$ cat config.mk
export PLATFORM = ihp-sg13g2
export DESIGN_NAME = rootmodule_child_scheduler
export DESIGN_NICKNAME = d
export VERILOG_FILES = /design/src/rtl/rootmodule_child_scheduler.sv
export SDC_FILE = /design/constraint.sdc
export NUM_CORES = 1
export LEC_CHECK = 0
export BUFFER_PORTS_ARGS = -buffer_cell sg13g2_buf_4
export CORE_MARGIN = 30
export CORE_UTILIZATION = 30
export DETAILED_ROUTE_END_ITERATION = 6
export GPL_ROUTABILITY_DRIVEN = 0
export PLACE_DENSITY = 0.54
export SLEW_MARGIN = 15
export SYNTH_ARGS = -nofsm -noshare
export SYNTH_HDL_FRONTEND = slang
export SYNTH_SLANG_ARGS = --single-unit
$ cat constraint.sdc
create_clock -name clk -period 4.22 [get_ports clk]
set_input_delay 0.422 -clock clk [delete_from_list [all_inputs] [get_ports clk]]
set_output_delay 0.422 -clock clk [all_outputs]
set_load 0.01 [all_outputs]
$ cat src/rtl/rootmodule_child_scheduler.sv
`default_nettype none
// ============================================================================
//  Module      : rootmodule_child_scheduler
//  Description : Boot sequencer and round-robin arbiter for the child
//                instances of the root wrapper. Children are enabled one at
//                a time after reset. A single shared resource slot is then
//                granted to one requesting child at a time. Each grant ends
//                on a done strobe from the holder or on a forced timeout.
//  Revision    : 1.0 - initial release
// ============================================================================
module rootmodule_child_scheduler #(
    parameter int NUM_CH   = 5,
    parameter int BOOT_GAP = 4,
    parameter int TIMEOUT  = 16,
    localparam int ID_W    = (NUM_CH > 1) ? $clog2(NUM_CH) : 1
) (
    input  logic              clk,
    input  logic              rst_n,
    input  logic [NUM_CH-1:0] req,
    input  logic [NUM_CH-1:0] done,
    output logic [NUM_CH-1:0] en,
    output logic [NUM_CH-1:0] gnt,
    output logic [ID_W-1:0]   gnt_id,
    output logic              busy,
    output logic              timeout_pulse,
    output logic [ID_W-1:0]   timeout_id
);

    // The boot index has to be able to hold NUM_CH, which marks "all enabled".
    localparam int                  c_bidx_w      = $clog2(NUM_CH + 1);
    localparam logic [7:0]          c_boot_reload = 8'(BOOT_GAP - 1);
    localparam logic [7:0]          c_gnt_last    = 8'(TIMEOUT - 1);
    localparam logic [ID_W-1:0]     c_last_id     = ID_W'(NUM_CH - 1);
    localparam logic [c_bidx_w-1:0] c_boot_done   = c_bidx_w'(NUM_CH);

    localparam logic [1:0] c_st_boot    = 2'd0;
    localparam logic [1:0] c_st_idle    = 2'd1;
    localparam logic [1:0] c_st_grant   = 2'd2;
    localparam logic [1:0] c_st_release = 2'd3;

    logic [1:0]          r_state,      w_state_nxt;
    logic [NUM_CH-1:0]   r_en,         w_en_nxt;
    logic [NUM_CH-1:0]   r_gnt,        w_gnt_nxt;
    logic [ID_W-1:0]     r_gnt_id,     w_gnt_id_nxt;
    logic                r_busy,       w_busy_nxt;
    logic                r_tpulse,     w_tpulse_nxt;
    logic [ID_W-1:0]     r_tid,        w_tid_nxt;
    logic [ID_W-1:0]     r_ptr,        w_ptr_nxt;
    logic [7:0]          r_boot_cnt,   w_boot_cnt_nxt;
    logic [c_bidx_w-1:0] r_boot_idx,   w_boot_idx_nxt;
    logic [7:0]          r_gnt_cnt,    w_gnt_cnt_nxt;

    logic [NUM_CH-1:0]   w_elig;
    logic                w_found;
    logic [ID_W-1:0]     w_winner;
    int                  w_scan;
    logic [ID_W-1:0]     w_ptr_inc;

    assign w_elig    = req & r_en;
    assign w_ptr_inc = (r_gnt_id == c_last_id) ? '0 : r_gnt_id + 1'b1;

    // Round-robin search: first eligible child at or after the pointer, wrapping.
    always_comb begin
        w_found  = 1'b0;
        w_winner = '0;
        w_scan   = 0;
        for (int i = 0; i < NUM_CH; i++) begin
            w_scan = int'(r_ptr) + i;
            if (w_scan >= NUM_CH) begin
                w_scan = w_scan - NUM_CH;
            end
            if (!w_found && w_elig[w_scan[ID_W-1:0]]) begin
                w_found  = 1'b1;
                w_winner = w_scan[ID_W-1:0];
            end
        end
    end

    // Next-state and next-output logic; everything holds unless a state says otherwise.
    always_comb begin
        w_state_nxt    = r_state;
        w_en_nxt       = r_en;
        w_gnt_nxt      = r_gnt;
        w_gnt_id_nxt   = r_gnt_id;
        w_busy_nxt     = r_busy;
        w_tpulse_nxt   = 1'b0;
        w_tid_nxt      = r_tid;
        w_ptr_nxt      = r_ptr;
        w_boot_cnt_nxt = r_boot_cnt;
        w_boot_idx_nxt = r_boot_idx;
        w_gnt_cnt_nxt  = r_gnt_cnt;

        case (r_state)
            c_st_boot: begin
                // Counter at zero means the next enable is due now; the cycle
                // after the last enable moves on to arbitration.
                if (r_boot_idx == c_boot_done) begin
                    w_state_nxt = c_st_idle;
                end else if (r_boot_cnt == 8'd0) begin
                    w_en_nxt[r_boot_idx] = 1'b1;
                    w_boot_idx_nxt       = r_boot_idx + 1'b1;
                    w_boot_cnt_nxt       = c_boot_reload;
                end else begin
                    w_boot_cnt_nxt = r_boot_cnt - 8'd1;
                end
            end

            c_st_idle: begin
                if (w_found) begin
                    w_gnt_nxt           = '0;
                    w_gnt_nxt[w_winner] = 1'b1;
                    w_gnt_id_nxt        = w_winner;
                    w_busy_nxt          = 1'b1;
                    w_gnt_cnt_nxt       = 8'd0;
                    w_state_nxt         = c_st_grant;
                end
            end

            c_st_grant: begin
                w_gnt_cnt_nxt = r_gnt_cnt + 8'd1;
                // done from the holder takes priority over an expiring timer.
                if (done[r_gnt_id]) begin
                    w_gnt_nxt   = '0;
                    w_busy_nxt  = 1'b0;
                    w_ptr_nxt   = w_ptr_inc;
                    w_state_nxt = c_st_release;
                end else if (r_gnt_cnt == c_gnt_last) begin
                    w_gnt_nxt    = '0;
                    w_busy_nxt   = 1'b0;
                    w_ptr_nxt    = w_ptr_inc;
                    w_tpulse_nxt = 1'b1;
                    w_tid_nxt    = r_gnt_id;
                    w_state_nxt  = c_st_release;
                end
            end

            c_st_release: begin
                w_state_nxt = c_st_idle;
            end

            default: begin
                w_state_nxt = c_st_boot;
            end
        endcase
    end

    // State and output registers with synchronous active-low reset.
    always_ff @(posedge clk) begin
        if (!rst_n) begin
            r_state    <= c_st_boot;
            r_en       <= '0;
            r_gnt      <= '0;
            r_gnt_id   <= '0;
            r_busy     <= 1'b0;
            r_tpulse   <= 1'b0;
            r_tid      <= '0;
            r_ptr      <= '0;
            r_boot_cnt <= 8'd0;
            r_boot_idx <= '0;
            r_gnt_cnt  <= 8'd0;
        end else begin
            r_state    <= w_state_nxt;
            r_en       <= w_en_nxt;
            r_gnt      <= w_gnt_nxt;
            r_gnt_id   <= w_gnt_id_nxt;
            r_busy     <= w_busy_nxt;
            r_tpulse   <= w_tpulse_nxt;
            r_tid      <= w_tid_nxt;
            r_ptr      <= w_ptr_nxt;
            r_boot_cnt <= w_boot_cnt_nxt;
            r_boot_idx <= w_boot_idx_nxt;
            r_gnt_cnt  <= w_gnt_cnt_nxt;
        end
    end

    assign en            = r_en;
    assign gnt           = r_gnt;
    assign gnt_id        = r_gnt_id;
    assign busy          = r_busy;
    assign timeout_pulse = r_tpulse;
    assign timeout_id    = r_tid;

endmodule
`default_nettype wire

# Word level (Yosys, flattened, before mapping)
# Index checks and enable logic that the tools add are counted.
# word_totals
reg_bits	42
ram_bits	0
rom_bits	0
output_inout_bits	18
latch_bits	0
word_cells	128
memories	0
# op_classes
order_cmp	15
div_mod_pow	0
n_mux	51
n_bitwise	6
n_mul	0
n_eq_ne	9
add_sub_neg	13
n_reduce_logical	23
shift	0
# op_table
cell	count
two-way mux 3 bit	13
less-than comparator 3 x 4 -> 1 bit, second input constant	8
binary-select mux 1 bit (select 3 bit)	6
two-way mux 1 bit	17
greater-or-equal comparator 4 x 3 -> 1 bit, second input constant	4
two-way mux 8 bit	2
case mux 8 bit (2 select lines)	1
two-way mux 5 bit	3
subtractor 3 bit, second input constant	5
AND reduction 3 bit	4
case mux 5 bit (2 select lines)	1
adder 3 x 2 -> 4 bit, second input constant	2
adder 8 x 1 -> 8 bit, second input constant	1
equality test 8 x 4 -> 1 bit, second input constant	1
logical NOT 8 bit	1
two-way mux 2 bit	4
case mux 2 bit (4 select lines)	1
AND reduction 2 bit	4
subtractor 8 x 1 -> 8 bit, second input constant	1
adder 3 x 1 -> 3 bit, second input constant	2
demux 1 bit (select 3 bit)	2
equality test 3 bit, second input constant	2
greater-or-equal comparator 3 x 1 -> 1 bit, second input constant	2
logical AND 1 bit	6
other kinds (15)	24

# Longest topological paths before layout
# Gate-level depths: netlist (run 1).
# depth
ltp_word	23
depth_mapped	10

# Least setup slack after synthesis (run 1)
# No wires, ideal clock.
# synth_path
kind	input-to-reg
from	input req[3]
to	register r_gnt[0], in the netlist gnt[0]
slack_ns	2.557
arrival_time_ns	1.531
cell_stages	9
setup_time_ns	0.131
n_path_buf	1
path_cell_list	and3_2 and2_1 or3_1 a21o_2 a221oi_1 a21o_2 buf_8 nand4_1 o21ai_1
# synth_between
elab_chain_cells	22
elab_cells_between_ends	38
classes_between	2 x order compare; 1 x eq/ne; 24 x mux; 1 x bitwise; 10 x reduce/logical
# synth_lines
item	line_no	rtl
start, declared	19	input logic [NUM_CH-1:0] req,
AND 5 bit *	59	assign w_elig = req & r_en;
binary-select mux 1 bit (select 3 bit)	72	if (!w_found && w_elig[w_scan[ID_W-1:0]]) begin
two-way mux 1 bit (implied by the code)	72	
two-way mux 1 bit	72	
logical NOT 1 bit	72	
logical AND 1 bit	72	
two-way mux 1 bit	72	
logical NOT 1 bit	72	
[6 not listed]	-	
logical AND 1 bit	72	
two-way mux 3 bit	72	
less-than comparator 3 x 4 -> 1 bit (implied by the code) / greater-or-equal comparator 3 x 1 -> 1 bit (equally long branches)	111	w_gnt_nxt[w_winner] = 1'b1;
logical AND 1 bit (implied by the code)	111	
two-way mux 1 bit (implied by the code)	111	
demux 1 bit (select 3 bit)	111	
two-way mux 5 bit	109	if (w_found) begin
case mux 5 bit (2 select lines)	93	case (r_state)
end signal, assigned	164	r_gnt <= w_gnt_nxt;
end, declared	43	logic [NUM_CH-1:0] r_gnt, w_gnt_nxt;
# Every way passes the cells marked *; elsewhere a longest branch is shown, timed or not. The select of a mux whose other input is x is not followed.
# A chain may end at the register's enable or synchronous reset.

# Worst setup path in the final report (run 1)
# layout_path
from	register r_ptr[2]
to	register r_gnt_cnt[6]
# layout_between
elab_chain_cells	19
elab_cells_between_ends	44
classes_between	9 x add/sub; 5 x order compare; 1 x eq/ne; 20 x mux; 9 x reduce/logical
# layout_lines
item	line_no	rtl
start, declared	48	logic [ID_W-1:0] r_ptr, w_ptr_nxt;
start signal, assigned	169	r_ptr <= w_ptr_nxt;
parallel branches: the longest is 16 deep, another holds adder 3 x 1 -> 4 bit	-	
two-way mux 1 bit *	72	
inequality test 2 bit (no line) *	-	
AND reduction 2 bit (no line) *	-	
end signal, assigned	172	r_gnt_cnt <= w_gnt_cnt_nxt;
end, declared	51	logic [7:0] r_gnt_cnt, w_gnt_cnt_nxt;
# Every way passes the cells marked *. The select of a mux whose other input is x is not followed.

==> metrics.txt, run 1 <==
status finished, final reports clean; Tcrit/Tclk final 52.6%; Fillers 1113; Req. time, crit path 4.33 ns; Clock Skew 0.00609 ns; post-synthesis sequential area ratio 41.0%; Final Hold Viols 0; CTS tree done; combinational power share 11.3%; PortBufs 29; clock sinks 42; relative slew slack 86.9%; pin count of the biggest net entering global routing 9; setup_tns 0 ns; dpl hpwl 7890 um; Initial Util 30.3%; Avg Inst Size Synth 15.1 um2; Clk network pwr share 20.6%; cts hold-fix bufs 0; wl on Metal2 5340 um; setup bufs post-CTS 0; Die Y-Extent 189 um; Layout Nets 428; first-pass GRT wire length 15900 um; unrepaired setup endpoints after global routing no; fin. max-slew vios 0; Layout area overhead 15.0%; drt pass-1 iters 4; drt total wl 9990 um; Crit path largest cell delay 0.31 ns; highest clock rate 451 MHz; Vias/cell 6.07; Final setup viols 0; Flop pwr share 68.1%; Slew @ Worst Pin 0.329 ns; Seq cells post-synth 42; max-fanout violation count 0; DR iter-0 viols 108; wire per inst 23.8 um; ANT nets after route 0; Net Sw Frac 19.1%; die area 0.0359 mm2; most frequent cells in the layout dfrbpq_1, tiehi, nor2_1, buf_4, a21oi_1; type of the setup path with the least slack flop to flop; root buf cell buf_4; placeable core region 0.0166 mm2; Worst-path clk slew 0.05 ns; Finished Layout Cells 420; Die Width 189 um; TritonCTS buffer count 9; worst-path fanout max 8; layout cell share with drive strength beyond 1 13.8%; synth warn 1; Fin Hold WS 0.302 ns; P_sw 165 uW; worst hold-check path type flop to flop; vias in the first global route 2551; Max Cap Viol 0; Setup crit start kind flop; cell count after synthesis 332; CP top delay family compound AO/OA/AOI/OAI gates; Tapcells 0; IO Pins 30; CP endpoint kind flop; critical path's slowest cell a221oi_1; Max VDD drop 2.32 mV; CP most frequent cell buf_1; Metal3 routed WL 4280 um; CP Buf/Inv Count 3; Clock Latency Late Sink 0.23 ns; post-CTS sizing 0; Static Leakage 0.692 uW; clock buffer depth 2; Cell Rows 34; grt ovf 0; Post-Syn Area 0.00502 mm2; number of diodes 0; CP Data Arrival Time 2.32 ns; drt drc 0; initial antenna violation count 0; internal power 696 uW; P per Cell Area 149 mW/mm2; routed wl Metal4 364 um; via count 2548; H-tree levels 3; placed cells 405; number of distinct library cells after synthesis 39; Tmin final 2.22 ns; gr usage total 3.82%; CP cell instances buf_1, buf_1, nor2b_2, a221oi_1, nand3_1, a221oi_1, a21o_2, buf_1, a21oi_2, nor3_2
## state kept, by name, indices dropped and copies added, names as in the netlist
name and flops:
r_boot_cnt 8, r_gnt_cnt 8, en 5, gnt 5
gnt_id 3, r_boot_idx 3, r_ptr 3, timeout_id 3
r_state 2, busy 1, timeout_pulse 1
## worst min-delay path, cell delays in order (launching register included)
cell and delay, ns:
dfrbpq_1 0.18, nand2_1 0.03, a21oi_1 0.05
## kinds of logic (layout without fill, tap and decap cells)
logic type / count (synthesis) / in the layout / synth area share [%]
AO/OA/AOI/OAI: 81 / 81 / 16.7
flip-flops: 42 / 42 / 41.0
multiplexers: 4 / 4 / 1.84
XOR/XNOR: 11 / 11 / 3.18
other: 1 / 42 / 0.145
buffers and inverters: 27 / 74 / 6.40
AND/OR/NAND/NOR: 166 / 166 / 30.8
## final cells by class
| class | count | area (um2) | area share (%) |
|---|---|---|---|
| flip-flops and latches | 42 | 2060 | 35.6 |
| repair buffers | 46 | 544 | 9.43 |
| clock buffers | 9 | 131 | 2.26 |
| clock inverters | 6 | 32.7 | 0.566 |
| inverters | 13 | 70.8 | 1.23 |
| multi-input cells | 262 | 2630 | 45.6 |
| tie cells | 42 | 305 | 5.28 |
## synthesized netlist by cell type, drive strengths merged
cell type	count	area, um2
a21o	10	132
a21oi	38	356
a221oi	8	116
a22oi	4	43.4
and2	14	127
and3	2	25.4
and4	5	72.6
buf	14	250
dfrbpq	42	2060
inv	13	70.8
mux2	3	54.4
mux4	1	38.1
nand2	30	221
nand2b	12	125
nand3	21	191
nand3b	7	88.9
nand4	7	76.2
nor2	41	308
nor2b	7	74.4
nor3	8	94.3
nor4	7	87.1
o21ai	21	191
or2	3	27.2
or3	2	25.4
tiehi	1	7.26
xnor2	6	87.1
xor2	5	72.6
## power groups by stage
stage,sequential (uW),combinational (uW),clock (uW)
detailed placement,594,96.9,0
CTS,586,97.5,184
global route,588,109,201
finish,587,97.4,177
global placement,593,96.0,0
floorplan,590,67.9,0
## through the flow
stage | area (um2) | worst slack, ns | utilization (%) | power, uW
after floorplan | 5320 | 2.56 | - | 658
after global placement | 5610 | 2.16 | 33.8 | 689
after detailed placement | 5610 | 2.07 | 33.8 | 691
after CTS | 5780 | 2.05 | 34.8 | 868
after global routing | 5780 | 1.83 | 34.8 | 897
final | 5780 | 2.00 | 34.8 | 861
## path summary, 6_finish.rpt
check	endpoint	start	depth (start not counted)	slack (ns)
setup / recovery	r_gnt_cnt[6]	r_ptr[2]	10	2.00
hold / removal	r_boot_cnt[0]	r_boot_cnt[0]	2	0.30
setup reg to reg	r_gnt_cnt[6]	r_ptr[2]	10	2.00
hold reg to reg	r_boot_cnt[0]	r_boot_cnt[0]	2	0.30
## routing by layer
layer / part of all wire (%) / GRT usage, % / up-vias
Metal1: - / - / 1335
Metal2: 53 / 9.80 / 1143
Metal3: 43 / 5.92 / 70
Metal4: 3.6 / 0 / 0
Metal5: 0 / 0 / -
(Power assumes the default switching activity.)
==> inputs of run 2 (changes only) <==
Clock period 4.22 ns to 2.28 ns, I/O delays scaled along.
==> metrics.txt, run 2 (synthesized netlist as in run 1, its figures left out) <==
status finished, final reports clean (unchanged); Hold Crit Endpoint timeout_id[0] (was r_boot_cnt[0]); drt drc 0 (unchanged); fin. max-slew vios 0 (unchanged); Worst-path clk slew 0.05 ns (about the same); RR Endpoint gnt[1] (was r_gnt_cnt[6]); internal power 1290 uW (was 696 uW); worst hold-check path type input port to flop (was flop to flop); FF-to-FF Start r_ptr[2] (unchanged); type of the setup path with the least slack flop to flop (unchanged); Cell Rows 34 (unchanged); combinational power share 11.4% (was 11.3%); Die Width 189 um (unchanged); Hold Path Stages 2 (unchanged); highest clock rate 513 MHz (was 451 MHz); fin util 35.0% (was 34.8%); PortBufs 29 (unchanged); critical path's slowest cell a221oi_1 (unchanged); wire per inst 24.2 um (was 23.8 um); P per Cell Area 276 mW/mm2 (was 149 mW/mm2); Die Y-Extent 189 um (unchanged); Net Sw Frac 19.4% (was 19.1%); first-pass GRT wire length 16100 um (was 15900 um); Clock Latency Late Sink 0.23 ns (about the same); vias in the first global route 2597 (was 2551); CTS tree done (unchanged); initial antenna violation count 0 (unchanged); relative slew slack 87.5% (was 86.9%); clock buffer depth 2 (unchanged); unrepaired setup endpoints after global routing no (unchanged); CP endpoint kind flop (unchanged); Slew @ Worst Pin 0.313 ns (was 0.329 ns); largest registers r_boot_cnt (8), r_gnt_cnt (8) (unchanged); footprint of the multi-input gates 0.00263 mm2 (unchanged); Final setup viols 0 (unchanged); layout cell share with drive strength beyond 1 13.7% (was 13.8%); Seq. cell area 0.00206 mm2 (unchanged); grt ovf 0 (unchanged); post-CTS sizing 0 (unchanged); die area 0.0359 mm2 (unchanged); Layout Nets 432 (was 428); dpl hpwl 7970 um (was 7890 um); min-delay src rst_n (was r_boot_cnt[0]); R2R depth 9 (was 10); Tapcells 0 (unchanged); worst-path fanout max 8 (unchanged); Max VDD drop 1.68 mV (was 2.32 mV); via count 2559 (was 2548); Clk network pwr share 20.7% (was 20.6%); number of diodes 0 (unchanged); Layout area overhead 15.6% (was 15.0%); placeable core region 0.0166 mm2 (unchanged); Fillers 1113 (unchanged); most frequent cells in the layout dfrbpq_1, tiehi, nor2_1, buf_4, a21oi_1 (unchanged); IO Pins 30 (unchanged); root buf cell buf_4 (unchanged); Flop pwr share 67.9% (was 68.1%); Final Hold Viols 0 (unchanged); Req. time, crit path 2.38 ns (was 4.33 ns); drt total wl 10300 um (was 9990 um); Max Cap Viol 0 (unchanged); Clock Skew 0.00423 ns (was 0.00609 ns); Vias/cell 6.04 (was 6.07); drt pass-1 iters 4 (unchanged); Crit path largest cell delay 0.28 ns (was 0.31 ns); P_sw 311 uW (was 165 uW); setup bufs post-CTS 0 (unchanged); ANT nets after route 0 (unchanged); Static Leakage 0.689 uW (was 0.692 uW); DR iter-0 viols 147 (was 108); slack of the worst reg-to-reg path 0.33 ns (was 2.00 ns); clock sinks 42 (unchanged); Tcrit/Tclk final 85.4% (was 52.6%); gr usage total 3.88% (was 3.82%); Tmin final 1.95 ns (was 2.22 ns); Initial Util 30.3% (unchanged); CP cell instances buf_1, nand3_1, and3_1, a21oi_1, a221oi_1, buf_1, a221oi_1, nand4_1, o21ai_1 (was buf_1, buf_1, nor2b_2, a221oi_1, nand3_1, a221oi_1, a21o_2, buf_1, a21oi_2, nor3_2); cts hold-fix bufs 0 (unchanged); max-fanout violation count 0 (unchanged); H-tree levels 3 (unchanged); TritonCTS buffer count 9 (unchanged); Setup crit start kind flop (unchanged); pin count of the biggest net entering global routing 9 (unchanged); CP Data Arrival Time 2.05 ns (was 2.32 ns); setup_tns 0 ns (unchanged)
run 2: cell types whose count changed in the layout (fill, tap and decap cells not counted):
cell / delta
buf_1: +4
run 2: layout make-up:
| type | instances | share of cell area, % |
|---|---|---|
| Multi-Input combinational cell | 262 | 45.4 |
| Sequential cell | 42 | 35.4 |
| Timing Repair Buffer | 50 | 9.88 |
| Tie cell | 42 | 5.25 |
| Clock buffer | 9 | 2.25 |
| Inverter | 13 | 1.22 |
| Clock inverter | 6 | 0.563 |
run 2: per-stage QoR:
step | instances | instance area [um2] | hold slack [ns] | total power (uW) | worst slack [ns]
6_report | 424 | 5800 | 0.180 | 1600 | 0.332
5_1_grt | 424 | 5800 | 0.163 | 1670 | 0.130
2_1_floorplan | 373 | 5320 | 0.278 | 1220 | 0.765
3_3_place_gp | 409 | 5640 | 0.290 | 1280 | 0.332
4_1_cts | 424 | 5800 | 0.171 | 1620 | 0.295
3_5_place_dp | 409 | 5640 | 0.294 | 1280 | 0.328
run 2: worst max path at each step:
stage | start | to | slack, ns | cells after the start
final | r_ptr[2] | gnt[1] | 0.33 | 9
after global routing | r_ptr[2] | gnt[1] | 0.13 | 9
after CTS | r_ptr[2] | gnt[1] | 0.30 | 9
after detailed placement | r_ptr[2] | gnt[1] | 0.33 | 9
after global placement | r_ptr[2] | gnt[1] | 0.33 | 9
after floorplan | r_ptr[0] | gnt[0] | 0.77 | 9
run 2: layer usage:
metal	up-vias	part of all wire (%)	track usage (%)	routed length, um
Metal5	-	0	0	0
Metal4	0	2.6	0.0984	268
Metal3	70	43	6.08	4440
Metal2	1147	54	9.75	5540
Metal1	1342	-	-	-
run 2: power by group through the flow:
stage	combinational (uW)	clock (uW)	sequential [uW]
after floorplan	126	0	1090
after global placement	180	0	1100
after detailed placement	180	0	1100
after CTS	182	349	1090
after global routing	204	379	1090
final	182	332	1090
run 2: critical path: cells and delay by family (launching register included):
kind | cells | cell delay, ns
buffers and inverters | 2 | 0.34
AOI/OAI and AO/OA | 4 | 0.72
and+or+nand+nor | 3 | 0.50
DFF | 1 | 0.25
==> inputs of run 3 (changes only) <==
--- a/config.mk
+++ b/config.mk
@@ -8,8 +8,8 @@
 export BUFFER_PORTS_ARGS = -buffer_cell sg13g2_buf_4
 export CORE_MARGIN = 30
-export CORE_UTILIZATION = 30
+export CORE_UTILIZATION = 48
 export DETAILED_ROUTE_END_ITERATION = 6
 export GPL_ROUTABILITY_DRIVEN = 0
-export PLACE_DENSITY = 0.54
+export PLACE_DENSITY = 0.76
 export SLEW_MARGIN = 15
 export SYNTH_ARGS = -nofsm -noshare
==> constraint.sdc (replaced) <==
create_clock -name clk -period 2.28 [get_ports clk]
set_input_delay 0.228 -clock clk [delete_from_list [all_inputs] [get_ports clk]]
set_output_delay 0.228 -clock clk [all_outputs]
set_load 0.1 [all_outputs]
==> metrics.txt, run 3 (synthesized netlist as in run 1, its figures left out) <==
Layout Nets 436 (was 432); post-CTS sizing 0 (unchanged); largest registers r_boot_cnt (8), r_gnt_cnt (8) (unchanged); Final setup viols 0 (unchanged); Tapcells 0 (unchanged); cts hold-fix bufs 0 (unchanged); pin count of the biggest net entering global routing 9 (unchanged); clock buffer depth 2 (unchanged); clock sinks 42 (unchanged); die area 0.0263 mm2 (was 0.0359 mm2); placed cells 413 (was 409); drt total wl 9480 um (was 10300 um); Die Y-Extent 162 um (was 189 um); Metal3 routed WL 3630 um (was 4440 um); root buf cell buf_4 (unchanged); Die Width 162 um (was 189 um); type of the setup path with the least slack flop to flop (unchanged); drt pass-1 iters 4 (unchanged); layout cell share with drive strength beyond 1 13.8% (was 13.7%); Clock Skew 0.00299 ns (was 0.00423 ns); relative slew slack 87.3% (was 87.5%); status finished, final reports clean (unchanged); IO Pins 30 (unchanged); wl on Metal2 5410 um (was 5540 um); Static Leakage 0.285 uW (was 0.689 uW); Setup crit start kind flop (unchanged); Max Cap Viol 0 (unchanged); unrepaired setup endpoints after global routing no (unchanged); Layout area overhead 16.2% (was 15.6%); wire per inst 22.2 um (was 24.2 um); Initial Util 50.2% (was 30.3%); initial antenna violation count 0 (unchanged); CP Data Arrival Time 2.11 ns (was 2.05 ns); Max VDD drop 3.55 mV (was 1.68 mV); vias in the first global route 2531 (was 2597); Final Hold Viols 0 (unchanged); most frequent cells in the layout dfrbpq_1, tiehi, nor2_1, buf_4, a21oi_1 (unchanged); placeable core region 0.0100 mm2 (was 0.0166 mm2); CP endpoint kind flop (unchanged); gr usage total 5.05% (was 3.88%); Tmin final 2.01 ns (was 1.95 ns); fin. max-slew vios 0 (unchanged); ANT nets after route 0 (unchanged); setup_tns 0 ns (unchanged); first-pass GRT wire length 15500 um (was 16100 um); worst-path fanout max 8 (unchanged); Fin Hold WS 0.177 ns (was 0.180 ns); H-tree levels 3 (unchanged); Cell Rows 26 (was 34); TritonCTS buffer count 9 (unchanged); max-fanout violation count 0 (unchanged); highest clock rate 498 MHz (was 513 MHz); Clock Latency Late Sink 0.22 ns (was 0.23 ns); CTS tree done (unchanged); setup bufs post-CTS 0 (unchanged); Worst-path clk slew 0.04 ns (was 0.05 ns); routed wl Metal4 442 um (was 268 um); Finished Layout Cells 428 (was 424); drt drc 0 (unchanged); DR iter-0 viols 175 (was 147); via count 2584 (was 2559); grt ovf 0 (unchanged); number of diodes 0 (unchanged); Tcrit/Tclk final 88.1% (was 85.4%); Vias/cell 6.04 (about the same); Slew @ Worst Pin 0.320 ns (was 0.313 ns); Total Power 1620 uW (was 1600 uW); P per Cell Area 277 mW/mm2 (was 276 mW/mm2); worst hold-check path type input port to flop (unchanged); dpl hpwl 7720 um (was 7970 um); Req. time, crit path 2.38 ns (about the same); PortBufs 29 (unchanged)
run 3: layout make-up:
type                       instances  area [um2]
fill                             557        4170
clock inverter                     6        32.7
tie                               42         305
multi-input combinational        262        2630
sequential                        42        2060
timing repair buffer              54         604
clock buffer                       9         131
inverter                          13        70.8
run 3: worst max-delay path, cell delays in order, from the launching register on:
cell and delay [ns]:
dfrbpq_1 0.19, buf_1 0.15, buf_1 0.15, nor2_2 0.07, a221oi_1 0.23, nand3_1 0.14
a221oi_1 0.30, a21o_2 0.25, buf_1 0.20, nand3_1 0.12, a21oi_1 0.08
run 3: per-layer routing:
| metal | track usage (%) | share of wire (%) | vias up |
|---|---|---|---|
| Metal1 | - | - | 1352 |
| Metal2 | 13.8 | 57 | 1134 |
| Metal3 | 7.11 | 38 | 96 |
| Metal4 | 0.0687 | 4.7 | 2 |
| Metal5 | 0 | 0.021 | - |
run 3: path summary, 6_finish.rpt:
| check | from | to | slack [ns] | cells past startpoint |
|---|---|---|---|---|
| max reg2reg | r_ptr[2] | r_gnt_cnt[0] | 0.27 | 10 |
| min | rst_n | timeout_id[2] | 0.18 | 2 |
| min reg2reg | r_boot_cnt[1] | r_boot_cnt[1] | 0.30 | 2 |
| max | r_ptr[2] | r_gnt_cnt[0] | 0.27 | 10 |
run 3: metrics by stage:
step / util, % / instance area, um2 / setup WS, ns
after CTS: 58.3 / 5840 / 0.273
after detailed placement: 56.7 / 5670 / 0.289
after global placement: 56.6 / 5660 / 0.385
final: 58.3 / 5840 / 0.272
after global routing: 58.3 / 5840 / 0.0661
after floorplan: - / 5320 / 0.501
run 3: power by group:
part | internal (uW) | switching, uW | total (uW)
sequential | 1050 | 33.3 | 1090
combinational | 83.0 | 131 | 214
clock | 153 | 165 | 318
